### config.mk
export PLATFORM = ihp-sg13g2
export DESIGN_NAME = mem_access_stage
export DESIGN_NICKNAME = d
export VERILOG_FILES = /design/src/rtl/mem_access_stage.sv
export SDC_FILE = /design/constraint.sdc
export NUM_CORES = 1
export LEC_CHECK = 0
export BUFFER_PORTS_ARGS = -buffer_cell sg13g2_buf_2
export CAP_MARGIN = 30
export CORE_UTILIZATION = 51
export CTS_CLUSTER_SIZE = 6
export DETAILED_ROUTE_END_ITERATION = 6
export PLACE_DENSITY = 0.81
export SLEW_MARGIN = 10
export SYNTH_ARGS = -nofsm -noshare
export SYNTH_HDL_FRONTEND = slang
export SYNTH_SLANG_ARGS = --single-unit
### constraint.sdc
create_clock -name clk -period 3.4 [get_ports clk]
set_clock_uncertainty 0.15 [all_clocks]
set_input_delay 1.02 -clock clk [delete_from_list [all_inputs] [get_ports clk]]
set_output_delay 1.02 -clock clk [all_outputs]
set_load 0.005 [all_outputs]
### src/rtl/mem_access_stage.sv
// Memory-access pipeline stage: single-beat bus request with ack wait, timeout and misalignment detection.
// ALU ops pass straight through; loads/stores stall the pipe from IDLE through WAIT and retire in DONE.
module mem_access_stage #(
    parameter int ASIZE   = 5,
    parameter int DSIZE   = 32,
    parameter int TIMEOUT = 15
) (
    input  logic             clk,
    input  logic             rst,
    input  logic             valid_in,
    input  logic [ASIZE-1:0] waddr_in,
    input  logic [DSIZE-1:0] aluout_in,
    input  logic [DSIZE-1:0] wdata_in,
    input  logic             wen_in,
    input  logic             memtoreg_in,
    input  logic             memwrite_in,
    input  logic             flush,
    output logic             stall,
    output logic [ASIZE-1:0] waddr_out,
    output logic [DSIZE-1:0] result_out,
    output logic             wen_out,
    output logic             memtoreg_out,
    output logic             mem_req,
    output logic             mem_we,
    output logic [DSIZE-1:0] mem_addr,
    output logic [DSIZE-1:0] mem_wdata,
    input  logic             mem_ack,
    input  logic [DSIZE-1:0] mem_rdata,
    output logic             err_misalign,
    output logic             err_timeout,
    output logic [1:0]       state_dbg
);

    // Bus handshake: mem_req is held high for every WAIT cycle; the transfer
    // completes in the first cycle mem_req & mem_ack are both high. Address,
    // data and direction are registered on entry to WAIT and stay stable.

    typedef enum logic [1:0] {
        IDLE = 2'd0,
        WAIT = 2'd1,
        DONE = 2'd2
    } state_t;

    localparam int CW = 8;

    state_t           state, state_nxt;
    logic [CW-1:0]    cnt;
    logic             kill;
    logic [DSIZE-1:0] rdata_q;
    logic [DSIZE-1:0] addr_q;
    logic [DSIZE-1:0] wdata_q;
    logic             mem_we_q;
    logic [ASIZE-1:0] waddr_q;
    logic             wen_q;
    logic             memtoreg_q;

    logic memop;
    logic misalign;
    logic capture;
    logic timeout_hit;

    assign memop       = valid_in & (memtoreg_in | memwrite_in) & ~flush;
    assign misalign    = memop & (aluout_in[1:0] != 2'b00);
    assign capture     = (state == IDLE) & memop & ~misalign;
    // mem_ack takes priority over an expiring counter in the same cycle
    assign timeout_hit = (state == WAIT) & ~mem_ack & (cnt == CW'(TIMEOUT - 1));

    assign mem_we    = mem_we_q;
    assign mem_addr  = addr_q;
    assign mem_wdata = wdata_q;
    assign state_dbg = state;

    always_ff @(posedge clk) begin
        if (rst) begin
            state      <= IDLE;
            cnt        <= '0;
            kill       <= 1'b0;
            rdata_q    <= '0;
            addr_q     <= '0;
            wdata_q    <= '0;
            mem_we_q   <= 1'b0;
            waddr_q    <= '0;
            wen_q      <= 1'b0;
            memtoreg_q <= 1'b0;
        end else begin
            state <= state_nxt;
            if (capture) begin
                addr_q     <= aluout_in;
                wdata_q    <= wdata_in;
                mem_we_q   <= memwrite_in;
                waddr_q    <= waddr_in;
                wen_q      <= wen_in;
                memtoreg_q <= memtoreg_in;
                cnt        <= '0;
                kill       <= 1'b0;
            end
            if (state == WAIT) begin
                if (mem_ack) begin
                    rdata_q <= mem_rdata;
                end else if (timeout_hit) begin
                    rdata_q <= '0;
                    kill    <= 1'b1;
                end else begin
                    cnt <= cnt + 1'b1;
                end
                // a flush only suppresses writeback; the bus transfer still finishes
                if (flush) begin
                    kill <= 1'b1;
                end
            end
        end
    end

    always_comb begin
        state_nxt    = state;
        stall        = 1'b0;
        mem_req      = 1'b0;
        err_misalign = 1'b0;
        err_timeout  = 1'b0;
        waddr_out    = '0;
        result_out   = '0;
        wen_out      = 1'b0;
        memtoreg_out = 1'b0;

        case (state)
            IDLE: begin
                waddr_out    = waddr_in;
                result_out   = aluout_in;
                memtoreg_out = memtoreg_in;
                wen_out      = valid_in & wen_in & ~flush & ~memop;
                err_misalign = misalign;
                stall        = capture;
                if (capture) begin
                    state_nxt = WAIT;
                end
            end
            WAIT: begin
                mem_req     = 1'b1;
                stall       = 1'b1;
                waddr_out   = waddr_q;
                err_timeout = timeout_hit;
                if (mem_ack | timeout_hit) begin
                    state_nxt = DONE;
                end
            end
            DONE: begin
                waddr_out    = waddr_q;
                memtoreg_out = memtoreg_q;
                wen_out      = wen_q & ~kill & ~flush;
                result_out   = memtoreg_q ? rdata_q : addr_q;
                state_nxt    = IDLE;
            end
            default: begin
                state_nxt = IDLE;
            end
        endcase

        if (rst) begin
            stall        = 1'b0;
            mem_req      = 1'b0;
            err_misalign = 1'b0;
            err_timeout  = 1'b0;
            waddr_out    = '0;
            result_out   = '0;
            wen_out      = 1'b0;
            memtoreg_out = 1'b0;
        end
    end

endmodule
* After elaboration in Yosys (flattened, before gate mapping)
Cells that the tools add are included.
** Operators by class
- Add/subtract/negate cells :: 1
- Equality and inequality tests :: 5
- Muxes and demuxes :: 31
- Bitwise gates (word level) :: 19
- Reduce and logical (&&, ||, !) cells :: 6
** Operators by type and width (number)
- $mux W32 :: 4
- $pmux W32 S2 :: 1
- $mux W8 :: 4
- $mux W1 :: 14
- $and A1 B1 Y1 :: 12
- $pmux W5 S2 :: 1
- $add A8 B1 Y8 const B :: 1
- $eq A8 B4 Y1 const B :: 1
- $pmux W1 S2 :: 3
- $mux W5 :: 1
- $not A1 Y1 :: 5
- $mux W2 :: 2
- $pmux W2 S2 :: 1
- $reduce_and A2 Y1 :: 2
- $reduce_bool A2 Y1 :: 2
- $eq A2 B1 Y1 const B :: 1
- $eq A2 B2 Y1 const B :: 1
- $logic_not A2 Y1 :: 1
- $ne A2 B1 Y1 const B :: 1
- $ne A2 B2 Y1 const B :: 1
- $or A1 B1 Y1 :: 2
- $reduce_or A2 Y1 :: 1
** Word-level totals
- Bits in registers :: 115
- Bits of input ports :: 109
- Output and inout port bits :: 110

* Longest topological paths before layout
Gate-level depths: netlist of the first run.
- Depth after elaboration :: 11
- Mapped depth :: 8
- Depth with buffers taken out :: 5

* Worst setup path after synthesis of the first run
OpenSTA, ideal clock, no wires.
- Kind :: input -> output
- Start :: input port rst
- End :: output port stall
- Arrival time :: 1.709 ns
- Data required time :: 2.230 ns
- Path slack :: 0.521 ns
- Cell stages on the path :: 7
- Cells stage by stage :: buf_4 nor3_2 buf_8 and4_2 buf_16 buf_16 or2_1
** Between the ends
- Longest elaborated chain between the ends :: 1
** RTL lines
- start: declaration :: line 9 : input logic rst,
- $mux W1 :: line 158 : if (rst) begin
- end: declaration :: line 18 : output logic stall,
Every way passes these cells.

* Final worst setup path of the first run
- Start :: input port rst
- End :: output port result_out[6]
** Between the ends
- Longest elaborated chain between the ends :: 1
** RTL lines
- $mux W32 :: line 158
- end: declaration :: line 20 : output logic [DSIZE-1:0] result_out,
Every way passes these cells.

==> impl_metrics.py, run 1 <==
metrics = {
    "status": {
        "status": "finished with violations",
        "violations": "fanout limit",
    },
    "clock_tree": {
        "cts_tree": "done",
        "root_buffer": "buf_8",
        "cts_sinks": 115,
        "postCtsSetupRepairBufs": 0,
        "h-tree-depth": 5,
        "cts.repair.resized": 0,
        "clockBufferDepth": 3,
        "clock_latency_ns": 0.36,
        "hold_buffers": 0,
        "cts_inserted_buffers": 49,
        "path_clk_slew_ns": 0.02,
    },
    "floorplan": {
        "core-area_um2": 21000,
        "start_util_pct": 52.3,
        "die_y_um": 182,
        "io_pins": 219,
        "die_x_um": 182,
        "tap_cells": 0,
        "num_rows": 38,
        "die_area_um2": 33000,
    },
    "sta": {
        "timing.final.ws_setup_ns": 0.339,
        "worst_pin_slew_ns": 0.357,
        "relSlewSlack_pct": 85.8,
        "drv_slew": 0,
        "drv_fanout": 1,
        "rsz0062_at_grt": "false",
        "holdWs_ns": 0.140,
        "finalSetupViolCount": 0,
        "fmax_ghz": 0.327,
        "tns_ns": 0,
        "finalHoldViolations": 0,
        "finalCriticalPeriod_ns": 3.06,
        "fin_crit_sh_pct": 90.0,
    },
    "final_layout": {
        "multi_input_area_um2": 3800,
        "postLayoutCoreUtil_pct": 70.9,
        "final_common_cell": "buf_2",
        "synthToLayoutAreaGrowth_pct": 35.7,
        "layout_common_cells": "220 x buf_2, 139 x nand2_1, 138 x o21ai_1, 121 x inv_1",
        "num-nets-final": 1194,
        "n_antenna_cell": 0,
        "regArea_um2": 5630,
        "drive_gt1_share_pct": 28.3,
        "nFillCells": 1022,
    },
    "worst_setup_path": {
        "path_class": "primary input to output pin",
        "critPathMaxFanout": 8,
        "worstPathArrival_ns": 1.89,
        "cp.required_ns": 2.23,
        "end_kind": "output pin",
        "crit_path_start_kind": "primary input",
    },
    "grt": {
        "overflow": 0,
        "grt_pass1_vias": 5720,
        "grt_max_degree": 17,
        "grt_pass1_wl_um": 38500,
        "grtUsageTotal_pct": 10.2,
        "antenna_found_initial": 0,
    },
    "power_and_ir_drop": {
        "power_leakage_nw": 479,
        "comb_power_share_pct": 4.3,
        "power.share.clock_pct": 48.9,
        "power.density_nw_per_um2": 268,
        "swShare_pct": 16.2,
        "ir_drop_v": 0.00438,
        "seq_power_share_pct": 46.8,
        "internal-power_mw": 3.34,
        "power.switching_mw": 0.644,
    },
    "job": {
        "maxCapViolCount": 0,
    },
    "detailed_routing": {
        "dr.pass1.iters": 4,
        "drt_wl_total_um": 25300,
        "drtIter0Drc": 289,
        "wl_per_cell_um": 23.0,
        "ant_nets": 0,
        "drc_errors": 0,
        "detail_route.vias_per_cell": 5.06,
        "num_vias": 5547,
    },
    "logic_synthesis": {
        "synth_top_cell_by_area": "dfrbpq_1",
        "yosys_warnings": 1,
        "yosys_register_bits": 115,
        "syn-instance-count": 688,
        "synth_top_area_share_pct": 51.4,
        "synth_top_flop_cell": "dfrbpq_1",
        "synthDistinctLibCells": 36,
        "ys_top_cells_by_area": "dfrbpq_1 51%, o21ai_1 11%, nand2_1 9.2%",
        "ys_seq_area_share_pct": 51.4,
        "synth_area_um2": 11000,
        "syn_avg_cell_area_um2": 15.9,
    },
    "place": {
        "portBuffers": 218,
        "place_congestion": 0.539,
        "post-dp-hpwl_um": 19900,
        "pre_cts_ws_ns": 0.328,
    },
    "min_path": {
        "hold_class": "flop to flop",
    },
}
[power groups by stage]
stage                     logic, mW  registers [mW]  clock network (mW)
after floorplan              0.0869            1.88                   0
after global routing          0.189            1.86                2.04
after detailed placement      0.167            1.88                   0
final                         0.170            1.86                1.95
after CTS                     0.169            1.86                1.96
after global placement        0.165            1.88                   0
[through the flow]
| step | total power, mW | cells | instance area, µm² |
|---|---|---|---|
| 2_1_floorplan | 1.96 | 802 | 11800 |
| 3_3_place_gp | 2.04 | 1034 | 13300 |
| 3_5_place_dp | 2.05 | 1034 | 13300 |
| 4_1_cts | 3.99 | 1096 | 14900 |
| 5_1_grt | 4.09 | 1096 | 14900 |
| 6_report | 3.98 | 1096 | 14900 |
[cells by family after synthesis]
kind of cell / share of synthesized area (%)
and+or+nand+nor: 17.4
AOI/OAI and AO/OA: 16.0
buffers and inverters: 13.8
DFF: 51.4
muxes: 0.994
xor gates and xnor gates: 0.265
other: 0.0663
[path summary, 6_finish.rpt]
check / cells past startpoint / slack (ns) / startpoint / to
setup / recovery: 7 / 0.34 / rst / result_out[6]
hold / removal: 1 / 0.14 / mem_addr[1]$_SDFFE_PP0P_ / mem_addr[1]$_SDFFE_PP0P_
setup reg to reg: 7 / 1.52 / state_dbg[0]$_SDFFE_PP0P_ / mem_addr[11]$_SDFFE_PP0P_
hold reg to reg: 1 / 0.14 / mem_addr[1]$_SDFFE_PP0P_ / mem_addr[1]$_SDFFE_PP0P_
[sequential cells by signal (all words and copies together), names as in the netlist, 2 cells and up]
name	flops
cnt	8
state_dbg	2
waddr_q	5
mem_wdata	32
rdata_q	32
mem_addr	32
[critical path, cell delays in order]
cell and delay [ns]:
buf_2 0.08, nor3_2 0.29, buf_2 0.22, buf_8 0.11
a22oi_1 0.06, inv_1 0.04, buf_2 0.07
[cell type report]
class | count | area share, %
clock buffer | 49 | 10.1
tie | 115 | 5.62
sequential | 115 | 37.9
clock inverter | 13 | 0.476
inverter | 109 | 4.00
timing repair buffer | 277 | 16.3
multi-input combinational | 418 | 25.6
[synth_stat cells (2+ instances only)]
library cell	number
nand3b_1	2
nand3_1	7
mux2_1	6
buf_16	9
buf_4	3
inv_1	108
nand2_1	139
buf_8	13
and3_1	3
a22oi_1	38
dfrbpq_1	115
a21oi_1	8
nor4_1	2
nor2_1	12
nand2_2	31
nor2b_1	5
buf_1	12
or2_1	5
nand4_1	5
nor3_1	2
buf_2	8
xor2_1	2
nor3_2	3
o21ai_1	138
[routing by layer]
| layer | wire length (µm) | vias to the layer above | track usage (%) |
|---|---|---|---|
| Metal1 | - | 3009 | - |
| Metal2 | 14200 | 2468 | 26.6 |
| Metal3 | 10500 | 70 | 15.2 |
| Metal4 | 462 | 0 | 0.272 |
| Metal5 | 0 | - | 0 |
Note: power is estimated with default switching activity, not from simulation.
==> run 2: changes to the inputs <==
--- a/config.mk
+++ b/config.mk
@@ -5,12 +5,13 @@
 export SDC_FILE = /design/constraint.sdc
 export NUM_CORES = 1
 export LEC_CHECK = 0
-export BUFFER_PORTS_ARGS = -buffer_cell sg13g2_buf_2
 export CAP_MARGIN = 30
 export CORE_UTILIZATION = 51
 export CTS_CLUSTER_SIZE = 6
 export DETAILED_ROUTE_END_ITERATION = 6
-export PLACE_DENSITY = 0.81
+export DONT_BUFFER_PORTS = 1
+export PLACE_DENSITY = 0.69
+export SKIP_CTS_REPAIR_TIMING = 1
 export SLEW_MARGIN = 10
 export SYNTH_ARGS = -nofsm -noshare
 export SYNTH_HDL_FRONTEND = slang
==> impl_metrics.py, run 2 (synthesis gave the netlist of run 1 again) <==
metrics = {
    "place": {
        "dp.cells": 817,
        "place_congestion": 0.545,
        "pre_cts_ws_ns": 0.511,
        "post-dp-hpwl_um": 19200,
        "portBuffers": 0,
    },
    "status": {
        "status": "finished with violations",
        "violations": "fanout limit",
    },
    "power_and_ir_drop": {
        "power.density_nw_per_um2": 304,
        "ir_drop_v": 0.00466,
        "power_leakage_nw": 577,
    },
    "worst_setup_path": {
        "path_class": "primary input to output pin",
        "r2r_start": "state_dbg[1]$_SDFFE_PP0P_",
        "cp_top_family": "buffers and inverters",
        "crit_path_start_kind": "primary input",
        "critPathBufInv": 3,
        "reg2reg_slack_ns": 1.39,
        "cp.required_ns": 2.23,
        "crit_slowest_cell": "nor3_2",
        "critPathMaxFanout": 16,
        "reg2reg_depth": 8,
        "worstPathArrival_ns": 1.69,
        "path_cells": "nor3_2 -> buf_8 -> buf_1 -> a22oi_1 -> inv_1",
        "r2r-end": "mem_addr[6]$_SDFFE_PP0P_",
        "cp_slowest_stage_delay_ns": 0.20,
        "end_kind": "output pin",
    },
    "clock_tree": {
        "clock_latency_ns": 0.35,
        "clockBufferDepth": 3,
        "path_clk_slew_ns": 0.02,
        "cts_sinks": 115,
        "cts_inserted_buffers": 49,
        "root_buffer": "buf_8",
        "cts_tree": "done",
        "h-tree-depth": 5,
    },
    "sta": {
        "timing.final.ws_setup_ns": 0.536,
        "finalHoldViolations": 0,
        "relSlewSlack_pct": 85.2,
        "tns_ns": 0,
        "rsz0062_at_grt": "false",
        "drv_slew": 0,
        "fin_crit_sh_pct": 84.2,
        "worst_pin_slew_ns": 0.372,
        "fmax_ghz": 0.349,
        "finalSetupViolCount": 0,
        "drv_fanout": 1,
        "finalCriticalPeriod_ns": 2.86,
        "holdWs_ns": 0.142,
    },
    "grt": {
        "overflow": 0,
        "grt_max_degree": 17,
        "grt_pass1_wl_um": 36600,
        "grtUsageTotal_pct": 9.78,
        "grt_pass1_vias": 5076,
        "use_metal4_pct": 0.0817,
        "antenna_found_initial": 0,
        "metal2_usage_pct": 24.4,
        "metal3_usage_pct": 15.6,
        "grt-busiest-layer": "Metal2",
    },
    "detailed_routing": {
        "drc_errors": 0,
        "ant_nets": 0,
        "detail_route.vias_per_cell": 5.61,
        "wl_per_cell_um": 27.3,
        "drt_wl_total_um": 24000,
        "drtIter0Drc": 281,
        "dr.pass1.iters": 5,
        "num_vias": 4934,
    },
    "final_layout": {
        "final_cells": 879,
        "synthToLayoutAreaGrowth_pct": 17.7,
        "drive_gt1_share_pct": 10.6,
        "layout_common_cells": "139 x nand2_1, 138 x o21ai_1, 121 x inv_1, 115 x dfrbpq_1, 115 x tiehi",
        "num-nets-final": 977,
        "n_antenna_cell": 0,
        "final_common_cell": "nand2_1",
        "postLayoutCoreUtil_pct": 61.5,
    },
    "floorplan": {
        "die_area_um2": 33000,
        "die_y_um": 182,
        "io_pins": 219,
        "core-area_um2": 21000,
        "start_util_pct": 52.3,
        "tap_cells": 0,
        "num_rows": 38,
        "die_x_um": 182,
    },
    "min_path": {
        "hold_class": "flop to flop",
        "min_path_cells": 2,
        "hold_start": "rdata_q[24]$_SDFFE_PP0P_",
        "holdPathEnd": "rdata_q[24]$_SDFFE_PP0P_",
    },
    "job": {
        "maxCapViolCount": 0,
    },
}
[run 2: worst max-delay path by stage]
stage          startpoint        endpoint  cells after the start
5_1_grt               rst  result_out[18]                      5
6_report              rst  result_out[14]                      5
2_1_floorplan         rst           stall                      7
3_3_place_gp          rst  result_out[17]                      5
4_1_cts               rst  result_out[14]                      5
3_5_place_dp          rst  result_out[14]                      5
[run 2: per-stage QoR]
step | total power, mW | area (µm²)
2_1_floorplan | 1.96 | 11800
4_1_cts | 3.93 | 12900
5_1_grt | 4.03 | 12900
3_5_place_dp | 1.97 | 11300
6_report | 3.92 | 12900
3_3_place_gp | 1.97 | 11300
[run 2: report_power, final]
part | switching [mW] | internal, mW
clock | 0.550 | 1.40
combinational | 0.0688 | 0.0262
sequential | 0.00887 | 1.86
total | 0.628 | 3.29
[run 2: layout make-up]
class | instances | area, µm²
clock buffers | 49 | 1500
multi-input cells | 418 | 3800
inverters | 109 | 595
clock inverters | 13 | 70.8
tie cells | 115 | 835
repair buffers | 60 | 457
fillers | 1085 | 8070
flip-flops and latches | 115 | 5630
[run 2: routing by layer]
layer   part of all wire, %  routed length (µm)  up-vias
Metal3                   45               10800      110
Metal2                   52               12600     2253
Metal1                    -                   -     2571
Metal4                  2.6                 624        0
Metal5                    0                   0        -
[run 2: worst register-to-register path, delay by kind of cell, from the launching register on]
kind,cells,stage delay [ns]
compound gates,1,0.05
flops,1,0.24
simple gates,3,0.52
buf+inv,4,0.93
